--- src/rtl/page_buf_sched.sv ---
// page_buf_sched: ownership scheduler for the single-page host/NAND buffer.
// Grants the buffer to one side at a time, keeps fill-before-drain ordering,
// counts words per burst and gates the buffer port strobes.
// Optional feature macro: PAGE_BUF_SCHED_TIMEOUT_EN (stall timeout abort).
module page_buf_sched #(
   parameter int PAGE_WORDS  = 2048,
   parameter int DW          = 16,
   parameter int CW          = $clog2(PAGE_WORDS) + 1,
   parameter int TIMEOUT_CYC = 1024
) (
   input  logic          clk,
   input  logic          rst_n,
   input  logic          h_req,
   input  logic          h_wr,
   input  logic          h_stb,
   output logic          h_gnt,
   output logic          h_done,
   output logic          h_err,
   input  logic          n_req,
   input  logic          n_wr,
   input  logic          n_stb,
   output logic          n_gnt,
   output logic          n_done,
   output logic          n_err,
   output logic          b_hsel,
   output logic          b_hwe,
   output logic          b_hre,
   output logic          b_csel,
   output logic          b_cwe,
   output logic          b_cre,
   output logic [CW-1:0] wcnt,
   output logic [1:0]    buf_st
);

   typedef enum logic [2:0] {IDLE, H_FILL, H_DRAIN, N_FILL, N_DRAIN} state_t;

   localparam logic [1:0]    ST_EMPTY  = 2'd0;
   localparam logic [1:0]    ST_HOST   = 2'd1;
   localparam logic [1:0]    ST_NAND   = 2'd2;
   localparam logic [CW-1:0] LAST_WORD = CW'(PAGE_WORDS - 1);

   state_t        state_reg;
   logic          h_gnt_reg, n_gnt_reg;
   logic          h_done_reg, n_done_reg;
   logic          h_err_reg, n_err_reg;
   logic          prio_n_reg;      // 1: NAND side wins the next contested grant
   logic [CW-1:0] wcnt_reg;
   logic [1:0]    buf_st_reg;

   logic          own_host;
   logic          own_req;
   logic          own_stb;
   logic          last_word;
   logic          h_elig, n_elig;
   logic          h_win, n_win;
   logic          stall_abort;
   logic [1:0]    buf_st_next;

   // Owner view of the active burst and the content left behind on completion
   always_comb begin
      own_host    = (state_reg == H_FILL) || (state_reg == H_DRAIN);
      own_req     = own_host ? h_req : n_req;
      own_stb     = own_host ? h_stb : n_stb;
      last_word   = (wcnt_reg == LAST_WORD);
      buf_st_next = ST_EMPTY;
      case (state_reg)
         H_FILL:  buf_st_next = ST_HOST;
         N_FILL:  buf_st_next = ST_NAND;
         default: buf_st_next = ST_EMPTY;
      endcase
   end

   // Eligibility (fill needs EMPTY, drain needs the other side's data) and round-robin pick
   always_comb begin
      h_elig = h_req && (h_wr ? (buf_st_reg == ST_EMPTY) : (buf_st_reg == ST_NAND));
      n_elig = n_req && (n_wr ? (buf_st_reg == ST_EMPTY) : (buf_st_reg == ST_HOST));
      h_win  = h_elig && (!n_elig || !prio_n_reg);
      n_win  = n_elig && !h_win;
   end

`ifdef PAGE_BUF_SCHED_TIMEOUT_EN
   localparam int SW = $clog2(TIMEOUT_CYC + 1);
   logic [SW-1:0] stall_reg;

   // Consecutive owner-idle cycles inside a burst; cleared by any owner strobe
   always_ff @(posedge clk or negedge rst_n) begin
      if (!rst_n) begin
         stall_reg <= '0;
      end else if ((state_reg == IDLE) || own_stb) begin
         stall_reg <= '0;
      end else begin
         stall_reg <= stall_reg + SW'(1);
      end
   end

   assign stall_abort = !own_stb && (stall_reg == SW'(TIMEOUT_CYC - 1));
`else
   assign stall_abort = 1'b0;
`endif

   // Scheduler FSM: arbitration in IDLE, word counting and completion/abort in bursts
   always_ff @(posedge clk or negedge rst_n) begin
      if (!rst_n) begin
         state_reg  <= IDLE;
         h_gnt_reg  <= 1'b0;
         n_gnt_reg  <= 1'b0;
         h_done_reg <= 1'b0;
         n_done_reg <= 1'b0;
         h_err_reg  <= 1'b0;
         n_err_reg  <= 1'b0;
         prio_n_reg <= 1'b0;
         wcnt_reg   <= '0;
         buf_st_reg <= ST_EMPTY;
      end else begin
         h_done_reg <= 1'b0;
         n_done_reg <= 1'b0;
         h_err_reg  <= 1'b0;
         n_err_reg  <= 1'b0;
         case (state_reg)
            IDLE: begin
               wcnt_reg <= '0;
               if (h_win) begin
                  state_reg <= h_wr ? H_FILL : H_DRAIN;
                  h_gnt_reg <= 1'b1;
               end else if (n_win) begin
                  state_reg <= n_wr ? N_FILL : N_DRAIN;
                  n_gnt_reg <= 1'b1;
               end
               // Only a contested grant moves the priority to the loser
               if (h_elig && n_elig) begin
                  prio_n_reg <= h_win;
               end
            end
            default: begin
               if (!own_req || stall_abort) begin
                  // Partial page is worthless: drop ownership and invalidate content
                  state_reg  <= IDLE;
                  h_gnt_reg  <= 1'b0;
                  n_gnt_reg  <= 1'b0;
                  wcnt_reg   <= '0;
                  buf_st_reg <= ST_EMPTY;
                  h_err_reg  <= own_host;
                  n_err_reg  <= !own_host;
               end else if (own_stb) begin
                  if (last_word) begin
                     state_reg  <= IDLE;
                     h_gnt_reg  <= 1'b0;
                     n_gnt_reg  <= 1'b0;
                     wcnt_reg   <= '0;
                     buf_st_reg <= buf_st_next;
                     h_done_reg <= own_host;
                     n_done_reg <= !own_host;
                  end else begin
                     wcnt_reg <= wcnt_reg + CW'(1);
                  end
               end
            end
         endcase
      end
   end

   // Port strobes: registered ownership gated with the owner's live strobe
   assign b_hsel = h_gnt_reg;
   assign b_hwe  = (state_reg == H_FILL)  && h_stb;
   assign b_hre  = (state_reg == H_DRAIN) && h_stb;
   assign b_csel = n_gnt_reg;
   assign b_cwe  = (state_reg == N_FILL)  && n_stb;
   assign b_cre  = (state_reg == N_DRAIN) && n_stb;

   assign h_gnt  = h_gnt_reg;
   assign n_gnt  = n_gnt_reg;
   assign h_done = h_done_reg;
   assign n_done = n_done_reg;
   assign h_err  = h_err_reg;
   assign n_err  = n_err_reg;
   assign wcnt   = wcnt_reg;
   assign buf_st = buf_st_reg;

endmodule

--- config.mk ---
export PLATFORM = ihp-sg13g2
export DESIGN_NAME = page_buf_sched
export DESIGN_NICKNAME = d
export VERILOG_FILES = /design/src/rtl/page_buf_sched.sv
export SDC_FILE = /design/constraint.sdc
export NUM_CORES = 1
export LEC_CHECK = 0
export ABC_AREA = 1
export BUFFER_PORTS_ARGS = -buffer_cell sg13g2_buf_2
export CAP_MARGIN = 20
export CORE_MARGIN = 25
export CORE_UTILIZATION = 39
export CTS_BUF_LIST = sg13g2_buf_16
export DETAILED_ROUTE_END_ITERATION = 10
export REMOVE_ABC_BUFFERS = 1
export SETUP_SLACK_MARGIN = 0.02
export SYNTH_ARGS = -nofsm -noshare
export SYNTH_HDL_FRONTEND = slang
export SYNTH_SLANG_ARGS = --single-unit
--- constraint.sdc ---
create_clock -name clk -period 1 [get_ports clk]
set_input_delay 0.05 -clock clk [delete_from_list [all_inputs] [get_ports clk]]
set_output_delay 0.05 -clock clk [all_outputs]
set_load 0.02 [all_outputs]
# == Word-level counts from Yosys, hierarchy flattened ==
# Index checks and enable logic that the tools add are counted.
# totals
ff_bits,24
word_cells,89
out_inout_bits,26
in_bits,8
# op_classes
n_reduce_logical,22
mux,40
n_bitwise,1
eq_ne,15
addsub,1
# ops
operator,n
2-to-1 mux 12 bit,4
2-to-1 mux 1 bit,24
2-to-1 mux 3 bit,7
"adder 12 x 1 -> 12 bit, second input constant",1
"equality test 12 x 11 -> 1 bit, second input constant",1
logical AND 1 bit,9
AND reduction 3 bit,3
2-to-1 mux 2 bit,4
"equality test 3 x 2 -> 1 bit, second input constant",2
"!= test 2 bit, second input constant",3
"!= test 3 x 1 -> 1 bit, second input constant",2
logical NOT 1 bit,4
"!= test 2 x 1 -> 1 bit, second input constant",2
case mux 2 bit (2 select lines),1
AND reduction 4 bit,1
"equality test 3 x 1 -> 1 bit, second input constant",1
"equality test 3 bit, second input constant",1
logical NOT 3 bit,1
"!= test 3 bit, second input constant",1
"equality test 2 x 1 -> 1 bit, second input constant",1
"equality test 2 bit, second input constant",1
logical NOT 2 bit,1
logical OR 1 bit,2
AND reduction 2 bit,1
inverter 1 bit,1

# == Longest topological paths before layout ==
# Gate-level depths: netlist of the first run.
# logic_depth
ltp_word,11
mapped_depth,11
ltp_nobuf,11

# == Worst setup path after synthesis of the first run ==
# OpenSTA, ideal clock, no wires.
# synth_path
path_kind,reg-to-reg
start,"register buf_st_reg[0], in the netlist buf_st[0]"
end,register state_reg[2]
period_less_slack_ps,1035
t_arrival_ps,916
required_ps,881
path_slack_ps,-35
path_buffers,0
path_stages_with_launch,9
setup_time_ps,119
path_cell_list,dfrbpq_1 > nand2b_1 > nand3_1 > o21ai_1 > nor2_1 > nor2_2 > nand2_2 > nand2_1 > nand2_1
# synth_between
elab_chain_cells,10
elab_cells_between_ends,16
classes_between,3 x eq/ne; 4 x mux; 9 x reduce/logical
# synth_lines
element,line_no,rtl
"start, declared",48,logic [1:0] buf_st_reg;
"start signal, assigned",150,buf_st_reg <= buf_st_next;
equality test 2 x 1 -> 1 bit or logical NOT 2 bit (tied branches),"76, 75",
2-to-1 mux 1 bit,76,n_elig = n_req && (n_wr ? (buf_st_reg == ST_EMPTY) : (buf_st_reg == ST_HOST));
logical AND 1 bit,76,
logical NOT 1 bit,77,h_win = h_elig && (!n_elig || !prio_n_reg);
logical OR 1 bit,77,
logical AND 1 bit,77,
logical NOT 1 bit,78,n_win = n_elig && !h_win;
logical AND 1 bit,78,
!= test 3 bit (no line),--,
AND reduction 3 bit (no line),--,
"end signal, assigned",123,state_reg <= h_wr ? H_FILL : H_DRAIN;
"end signal, assigned",126,state_reg <= n_wr ? N_FILL : N_DRAIN;
"end, declared",42,state_t state_reg;
# Several ways; a longest one is shown, not always the timed one.
# A chain may end at the register's enable or synchronous reset.

# == Final worst setup path of the first run ==
# layout_path
start,register state_reg[0]
end,"register wcnt_reg[7], in the netlist wcnt[7]"
# layout_between
elab_chain_cells,5
elab_cells_between_ends,9
classes_between,3 x eq/ne; 4 x mux; 2 x reduce/logical
# layout_lines
element,line_no,rtl
equality test 3 x 1 -> 1 bit or equality test 3 x 2 -> 1 bit (tied branches),61,own_host = (state_reg == H_FILL) || (state_reg == H_DRAIN);
logical OR 1 bit,61,
2-to-1 mux 1 bit,62,own_req = own_host ? h_req : n_req;
2-to-1 mux 12 bit,135,if (!own_req || stall_abort) begin
2-to-1 mux 12 bit,119,case (state_reg)
"end signal, assigned",154,wcnt_reg <= wcnt_reg + CW'(1);
"end, declared",47,logic [CW-1:0] wcnt_reg;
# Several ways; a longest one is shown, not always the timed one.

==> results of run 1 <==
## cells by family after synthesis
group	share of synthesized area (%)
AND/OR/NAND/NOR	38.2
buffers and inverters	5.97
XOR/XNOR	0.628
flip-flops	50.9
AO/OA/AOI/OAI	4.32
## timing repair
item	CTS	global route
setup buffers	6	13
setup endpoints to repair	19	22
pin swaps	8	20
gates resized for setup	22	11
hold buffers	0	0
## metrics by stage
| stage | TNS (ns) | cells | area (sq um) | setup WS (ns) | total power, mW |
|---|---|---|---|---|---|
| after detailed placement | -0.909 | 246 | 3010 | -0.151 | 2.74 |
| final | -1.47 | 267 | 3480 | -0.115 | 3.98 |
| after floorplan | -0.174 | 158 | 2300 | -0.0347 | 2.22 |
| after CTS | -0.903 | 256 | 3380 | -0.0818 | 3.93 |
| after global placement | -0.246 | 246 | 3010 | -0.0503 | 2.73 |
| after global routing | -3.80 | 267 | 3480 | -0.225 | 4.18 |
## per-layer routing
layer	vias to the layer above	global-route usage (%)
Metal5	-	0
Metal3	16	7.23
Metal1	742	-
Metal2	600	12.2
Metal4	0	0
## layout make-up
class                      instances  area (sq um)  area share [%]
timing repair buffer             104           858            24.6
sequential                        24          1180            33.9
multi-input combinational        113          1080            31.1
clock buffer                       5           227            6.51
inverter                          21           134            3.85
## synthesized netlist by cell type (all sizes together)
cell	n
nand2	38
nor2	29
dfrbpq	24
inv	21
nor3	15
nand3	10
a21oi	5
o21ai	4
and2	3
nor2b	3
buf	2
a21o	1
and3	1
nand2b	1
nand4	1
or2	1
xnor2	1
## power groups by stage
stage               Combinational (mW)  Clock [mW]  Sequential, mW
finish                            1.34        1.02            1.63
global route                      1.47        1.07            1.64
CTS                               1.28        1.03            1.63
detailed placement                1.11           0            1.63
global placement                  1.10           0            1.63
floorplan                        0.509           0            1.71
## worst paths after layout
| path | cells after the start | start | end | slack (ns) |
|---|---|---|---|---|
| hold reg to reg | 1 | prio_n_reg | prio_n_reg | 0.28 |
| setup / recovery | 9 | state_reg[0] | wcnt[7] | -0.11 |
| max in group asynchronous | 2 | rst_n | b_csel | 0.52 |
| setup reg to reg | 9 | state_reg[0] | wcnt[7] | -0.11 |
| min in group asynchronous | 1 | rst_n | wcnt[7] | 0.16 |
| hold / removal | 2 | n_req | n_err | 0.07 |
==> metrics.txt, run 1 <==
proportion of power drawn by flip-flops and latches 40.9%; n_diodes 0; combinational group share of total power 33.6%; share of cells above drive strength 1 34.8%; initial antenna violation count 0; cell count after synthesis 160; minimum clock period 1.11 ns; final net count 277; drt drc 0; Synth warnings 1; H-tree depth 2; Avg Inst Size Synth 14.4 sq um; post-DP HPWL 4050 microns; die area 16100 sq um; Boundary Pins 34; GRT Util Overall 4.72%; CTS tree built; Port Buffers 33; Metal2 Routed Length 3060 microns; Fin Clk Skew 0.00267 ns; Net Switching 1.13 mW; Die W 127 microns; clock slew at reported path FFs 0.02 ns; worst rel slew slack 89.9%; register bit total from synthesis 24; setup ws final -0.115 ns; crit-path max cell delay 0.20 ns; commonest non-fill, non-tap cell in the layout buf_1; vias per inst 5.09; Cell Int Power 2.85 mW; Netlist cell types 23; number of flip-flops in the largest register 12; leak pwr 147 nW; leading area contributor after synthesis dfrbpq_1; CP max FO 4; CTS Buf Count 5; final setup fails 19; Crit path buffers/inverters 1; Worst Hold Slack 0.0686 ns; worst slew pin tran 0.254 ns; Final Max Tran Viols 0; Die Y 127 microns; first-pass GRT wire length 8400 microns; total grt overflow 0; status complete, but fails checks; worst skew pair latency 0.13 ns; failing checks negative setup slack; clock root cell buf_16; drt wl/cell 20.2 microns; class of the most critical setup path flop to flop; cell with the most instances on the worst path nand2_2; CP max-delay cell dfrbpq_2; Clock power frac 25.5%; CP Launch Type flop; RSZ-0062 raised after global routing true; Netlist Area Pre-Place 2310 sq um; Largest delay share family, worst path simple AND/OR/NAND/NOR gates; n_taps 0; Detail Route Antenna Nets 0; 1st-iter DRT viols 53; share of the yosys chip area belonging to registers 50.9%; Cell Chain, Critical Path inv_4 > nand3_1 > nand2_2 > nand2_2 > nand2_2 > nand3_1 > nor2_2 > nand2_2 > a21oi_2; maximum vdd drop 0.0145 V; Arr. time, crit path 1.13 ns; DR pass1 iterations 4; top post-synthesis cells by area dfrbpq_1 (51%), nand2_1 (8.8%), nor2_1 (7.2%); Pwr Density 1140 nW/um^2; Initial Util 42.1%; max-fanout violation count 0; highest clock rate 897 MHz; Max Cap Viol 0; GPL Wtd Cong 0.517; Hold Path Class primary input to flop; routed wl Metal3 2280 microns; row cnt 19; routed wire length 5390 microns; share of the synthesized area in the top cell type 50.9%; pin count of the biggest net entering global routing 9; clock tree sinks 24; Area Growth Syn to Fin 50.8%; Crit. End Element flop; post-layout util 63.6%; vias in the first global route 1368; clk buf depth 2; period utilization 111%; worst endpoint required time 1.01 ns; top routing layer used Metal4; Switching Fraction 28.4%; final hold violations 0; Fillers 298; Core Area 5480 sq um; most frequent cells in the layout buf_1 (61), buf_2 (40), nand2_1 (23); detailed-route via count 1358; DR WL Metal4 46 microns
(Power assumes the default switching activity.)
==> run 2, diff against run 1 <==
- ABC_AREA: 1 -> not set
- ABC_CLOCK_PERIOD_IN_PS: not set -> 1000
==> run 2 against run 1 <==
Against the previous run: the run still ends with negative setup slack unresolved; setup slack got worse by 0.00067 ns; register-to-register slack about the same; fmax is essentially flat; sequential share of layout area rose by 1.7 points; power fell by 8.4%; combinational power down 18%; flip-flop and latch count is the same; critical path depth shrank 3; clock power hardly changed; largest cell class unchanged.
==> metrics.txt, run 2 <==
status complete, but fails checks; failing checks negative setup slack; die area 16500 sq um (+2.2%); leak pwr 184 nW (+25%); area of the multi-input gates 1160 sq um (+7.4%); 1st-iter DRT viols 107 (+100%); final hold violations 0 (unchanged); clock root cell buf_16; share of the yosys chip area belonging to registers 49.1% (-1.8 points); Compound-Gate Fraction of Synth Area 11.1% (+6.8 points); simple logic cell fraction of the synthesized area 25.6% (-13 points); vias per inst 5.90 (+16%); cell count after synthesis 142 (-11%); RSZ-0062 raised after global routing true; Fin Clk Skew 0.00143 ns (-0.00124 ns); total grt overflow 0 (unchanged); number of flip-flops in the largest register 12 (unchanged); pin count of the biggest net entering global routing 9 (unchanged); mux contribution to synthesized area 0% (unchanged); drt drc 0 (unchanged); commonest non-fill, non-tap cell in the layout buf_2; n_taps 0 (unchanged); Final Non-Filler Cells 218 (-18%); Boundary Pins 34 (unchanged); first-pass GRT wire length 8520 microns (+1.4%); DR pass1 iterations 4 (unchanged); Area Growth Syn to Fin 38.4%; largest family of logic cells by synthesized area simple AND/OR/NAND/NOR gates; crit-path max cell delay 0.20 ns (about the same); Inst Count DP 203 (-17%); Synth warnings 1 (unchanged); Fillers 314 (+5.4%); clock slew at reported path FFs 0.02 ns (about the same); vias in the first global route 1327 (-3.0%); leading area contributor after synthesis dfrbpq_1; Hold Path Class primary input to flop; Netlist cell types 30 (+30%); worst rel slew slack 90.6% (+0.76 points); worst endpoint required time 1.02 ns (about the same); n_diodes 0 (unchanged); Main synth FF type dfrbpq_1; overall power 3.65 mW (-8.4%); clock tree sinks 24 (unchanged); period utilization 112% (about the same); worst skew pair latency 0.13 ns (about the same); worst slew pin tran 0.235 ns (-0.0190 ns); CP max FO 4 (unchanged); Pwr Density 1100 nW/um^2 (-3.7%); CP Launch Type flop; Arr. time, crit path 1.13 ns (about the same); setup ws final -0.115 ns (-0.000674 ns); Cell Chain, Critical Path and4_1 > nand4_1 > a21oi_2 > o21ai_1 > buf_2 > a21o_1; CP max-delay cell nand4_1; Core Area 5880 sq um (+7.2%); Crit. End Element flop; Post-synth top cells dfrbpq_1 (24), nor2_1 (16), a21oi_1 (11); highest clock rate 897 MHz (about the same); Port Buffers 33 (unchanged); routed wire length 5440 microns (+0.89%); row cnt 20 (+1); Avg Inst Size Synth 16.9 sq um (+17%); GPL Wtd Cong 0.514 (-0.60%); detailed-route via count 1286 (-5.3%); drt wl/cell 24.9 microns (+24%); final net count 228 (-18%); top post-synthesis cells by area dfrbpq_1 (49%), nor2_1 (4.9%), xnor2_1 (4.9%); class of the most critical setup path flop to flop; share of cells above drive strength 1 35.8% (+0.95 points); initial antenna violation count 0 (unchanged); CTS Buf Count 5 (unchanged); minimum clock period 1.12 ns (+0.000674 ns); xor/xnor share of the synthesized area 7.28% (+6.6 points); CTS tree built; H-tree depth 2 (unchanged); Detail Route Antenna Nets 0 (unchanged); post-DP HPWL 4120 microns (+1.7%); Storage cell area 1180 sq um (unchanged); register bit total from synthesis 24 (unchanged); Die W 128 microns (+1.1%); Max Cap Viol 0 (unchanged); max-fanout violation count 0 (unchanged); share of the synthesized area in the top cell type 49.1% (-1.8 points); Netlist Area Pre-Place 2390 sq um (+3.6%); GRT Util Overall 4.74% (+0.021 points); maximum vdd drop 0.0109 V (-25%); final setup fails 20 (+1); most frequent cell after synthesis dfrbpq_1; clk buf depth 2 (unchanged); Initial Util 40.7% (-1.4 points); most frequent cells in the layout buf_2 (39), buf_1 (34), dfrbpq_1 (21); Die Y 128 microns (+1.1%); Final Max Tran Viols 0 (unchanged)
==> run 2: cell types whose count changed in the layout (fill, tap and decap cells not counted), sizes merged, moves of 4 or more <==
cell / before / now
nand2: 38 / 6
a21o: 1 / 8
inv: 21 / 9
buf: 109 / 83
a21oi: 5 / 13
nor3: 15 / 6
and4: 0 / 4
xor2: 0 / 4
nand2b: 1 / 5
xnor2: 1 / 8
nor2: 29 / 16
==> run 2: final cells by class <==
cell class | instances | area share (%)
multi-input combinational | 102 | 35.1
clock buffer | 5 | 6.85
inverter | 9 | 1.53
sequential | 24 | 35.7
timing repair buffer | 78 | 20.9
==> run 2: logic make-up after synthesis <==
family          after synthesis
compound gates               24
flops                        24
simple gates                 66
buf+inv                      16
xor+xnor                     12
==> run 2: power by group <==
group / switching, mW / internal [mW]
logic: 0.604 / 0.495
registers: 0.0521 / 1.49
clock network: 0.279 / 0.727
total: 0.935 / 2.71
==> run 2: per-stage QoR <==
| step | TNS [ns] | hold slack, ns | util, % | setup slack (ns) | cell area [sq um] |
|---|---|---|---|---|---|
| 5_1_grt | -2.43 | 0.0633 | 56.4 | -0.146 | 3310 |
| 3_5_place_dp | -0.691 | 0.202 | 48.5 | -0.0727 | 2850 |
| 6_report | -1.70 | 0.0660 | 56.4 | -0.115 | 3310 |
| 3_3_place_gp | -0.159 | 0.205 | 48.5 | -0.0682 | 2850 |
| 2_1_floorplan | -3.52 | 0.106 | - | -0.270 | 2280 |
| 4_1_cts | -0.806 | 0.0541 | 55.7 | -0.0594 | 3280 |
==> run 2: critical path: cells and delay by family (launching register included) <==
kind / cells / cell delay, ns
AOI/OAI and AO/OA: 3 / 0.33
buffers and inverters: 1 / 0.11
DFF: 1 / 0.18
and+or+nand+nor: 2 / 0.38
==> run 2: layer usage <==
metal	GRT usage, %	wire (microns)	share of wire, %
Metal5	0	0	0
Metal4	0	71	1.3
Metal3	6.49	2170	40
Metal2	13.3	3200	59
==> run 2: repair_timing <==
item / 4_1_cts / 5_1_grt
hold buffers: 0 / 0
pin swaps: 20 / 14
resized for setup: 20 / 14
setup buffers: 12 / 3
endpoints found under the setup margin: 19 / 26
==> run 2: path summary, 6_finish.rpt <==
path,depth (start not counted),start,slack (ns),endpoint
hold / removal,2,h_req,0.07,h_err
hold reg to reg,1,prio_n_reg,0.30,prio_n_reg
min in group asynchronous,1,rst_n,0.16,wcnt[1]
setup reg to reg,6,wcnt[9],-0.12,buf_st[0]
max in group asynchronous,2,rst_n,0.54,b_hsel
setup / recovery,6,wcnt[9],-0.12,buf_st[0]
==> run 3, diff against run 2 <==
- BUFFER_PORTS_ARGS: -buffer_cell sg13g2_buf_2 -> not set
- CORE_MARGIN: 25 -> not set
- DONT_BUFFER_PORTS: not set -> 1
==> run 3 against run 2 <==
Against the previous run: sequential power is essentially flat; clock power barely moved; the flow still finishes with violations (negative setup slack); largest power group unchanged; count of clock-buffer cells in the layout is the same; die area fell by 22%; setup slack improved by 0.015 ns; cell count shrank 15%; core utilization decreased by 4.9 points.
==> metrics.txt, run 3 (synthesis results as in run 2) <==
worst endpoint required time 1.02 ns (about the same); n_diodes 0 (unchanged); final net count 196 (-14%); Final Max Tran Viols 0 (unchanged); period utilization 110% (-1.5 points); highest clock rate 908 MHz (+1.3%); Die Y 113 microns (-12%); most frequent cells in the layout buf_1 (36), dfrbpq_1 (22), inv_1 (9), nand3_1 (9), nor2_2 (9); RSZ-0062 raised after global routing true; setup slack, reg-to-reg -0.10 ns (about the same); minimum clock period 1.10 ns (-0.0146 ns); maximum vdd drop 0.00992 V (-8.6%); die area 12800 sq um (-22%); GPL Wtd Cong 0.469 (-8.6%); Core Area 5880 sq um (unchanged); Arr. time, crit path 1.12 ns (about the same); worst reg2reg startpoint state_reg[0]; Area Growth Syn to Fin 26.5%; number of flip-flops in the largest register 12 (unchanged); post-DP HPWL 3720 microns (-9.8%); Port Buffers 0 (-100%); status complete, but fails checks; clock tree sinks 24 (unchanged); H-tree depth 2 (unchanged); vias in the first global route 1170 (-12%); RR Endpoint buf_st[1]; Final Instance Area 3030 sq um (-8.7%); dpl cell area 2570 sq um (-10%); final hold violations 0 (unchanged); DR pass1 iterations 4 (unchanged); Hold Path Class primary input to asynchronous set/reset pin; commonest non-fill, non-tap cell in the layout buf_1; failing checks negative setup slack; 1st-iter DRT viols 56 (-48%); row cnt 20 (unchanged); worst skew pair latency 0.13 ns (about the same); CTS Buf Count 5 (unchanged); Detail Route Antenna Nets 0 (unchanged); routed wire length 5130 microns (-5.7%); clock slew at reported path FFs 0.02 ns (about the same); Final Non-Filler Cells 186 (-15%); Inst Count DP 172 (-15%); pin count of the biggest net entering global routing 25 (+16); first-pass GRT wire length 7930 microns (-6.9%); worst slew pin tran 0.199 ns (-0.0365 ns); Boundary Pins 34 (unchanged); max-fanout violation count 0 (unchanged); final setup fails 19 (-5.0%); drt wl/cell 27.6 microns (+11%); Fillers 326 (+3.8%); initial antenna violation count 0 (unchanged); Crit. End Element flop; n_taps 0 (unchanged); Initial Util 40.7% (unchanged); CTS tree built; class of the most critical setup path flop to flop; vias per inst 6.47 (+9.6%); Max Cap Viol 0 (unchanged); GRT Util Overall 5.71% (+0.97 points); leak pwr 198 nW (+7.9%); drt drc 0 (unchanged); CP max FO 5 (+1); Pwr Density 1150 nW/um^2 (+4.2%); setup ws final -0.101 ns (+0.0146 ns); Fin Clk Skew 0.000913 ns (-0.000521 ns); Die W 113 microns (-12%); clk buf depth 2 (unchanged); Reg2Reg Depth 7 (+1); detailed-route via count 1203 (-6.5%); total grt overflow 0 (unchanged); share of cells above drive strength 1 20.4% (-15 points); CP Launch Type flop; clock root cell buf_16; worst rel slew slack 92.1% (+1.5 points)
==> run 3: cell types whose count changed in the layout (fill, tap and decap cells not counted), moves of 3 or more <==
cell,delta
buf_2,-37
a21oi_1,-4
a21oi_2,+4
dlygate4sd3_1,+3
nor3_1,+3
nor3_2,-3
==> run 3: area by class of cell <==
| type | count | area [sq um] | area share [%] |
|---|---|---|---|
| clock buffers | 5 | 227 | 7.49 |
| inverters | 9 | 49.0 | 1.62 |
| multi-input cells | 102 | 1140 | 37.8 |
| flip-flops and latches | 24 | 1180 | 39.0 |
| repair buffers | 46 | 428 | 14.1 |
==> run 3: worst max path at each step <==
stage / from / to / slack [ns] / depth (start not counted)
5_1_grt: state_reg[0] / buf_st[0] / -0.18 / 7
6_report: state_reg[0] / buf_st[1] / -0.10 / 7
3_3_place_gp: state_reg[0] / buf_st[1] / -0.03 / 6
4_1_cts: state_reg[0] / buf_st[1] / -0.09 / 5
3_5_place_dp: state_reg[0] / buf_st[1] / -0.09 / 6
2_1_floorplan: state_reg[1] / buf_st[1] / -0.27 / 5
==> run 3: repair_timing <==
item                                    CTS  global route
pin swaps                                18            14
hold buffers                              3             0
setup buffers                             5             1
gates resized for setup                  14            13
endpoints found under the hold margin     3             0
endpoints found under the setup margin   19            22
==> run 3: metrics by stage <==
stage / TNS [ns] / power, mW / setup WS (ns) / utilization [%] / hold WS (ns)
6_report: -1.38 / 3.47 / -0.101 / 51.5 / 0.0160
2_1_floorplan: -3.52 / 1.98 / -0.270 / - / 0.106
3_3_place_gp: -0.142 / 2.23 / -0.0309 / 43.7 / 0.112
3_5_place_dp: -1.05 / 2.25 / -0.0917 / 43.7 / 0.112
5_1_grt: -2.83 / 3.61 / -0.179 / 51.5 / 0.0139
4_1_cts: -1.13 / 3.41 / -0.0850 / 50.4 / 0.0180
==> run 3: critical path, stage by stage, from the launching register on <==
cell and delay [ns]:
dfrbpq_2 0.19, xor2_1 0.18, nand3_1 0.12, buf_4 0.10
a21oi_2 0.09, o21ai_1 0.08, buf_2 0.11, a21o_1 0.11
==> run 3: layer usage <==
metal | GRT usage [%] | share of wire (%) | vias to the layer above | routed length [microns]
Metal4 | 0 | 3.9 | 0 | 201
Metal3 | 7.77 | 39 | 41 | 1990
Metal5 | 0 | 0 | - | 0
Metal1 | - | - | 592 | -
Metal2 | 16.1 | 57 | 570 | 2940
==> run 3: power breakdown <==
part	total, mW	internal (mW)	switching [mW]
sequential	1.57	1.49	0.0828
clock	1.01	0.727	0.278
combinational	0.893	0.393	0.500
total	3.47	2.61	0.861
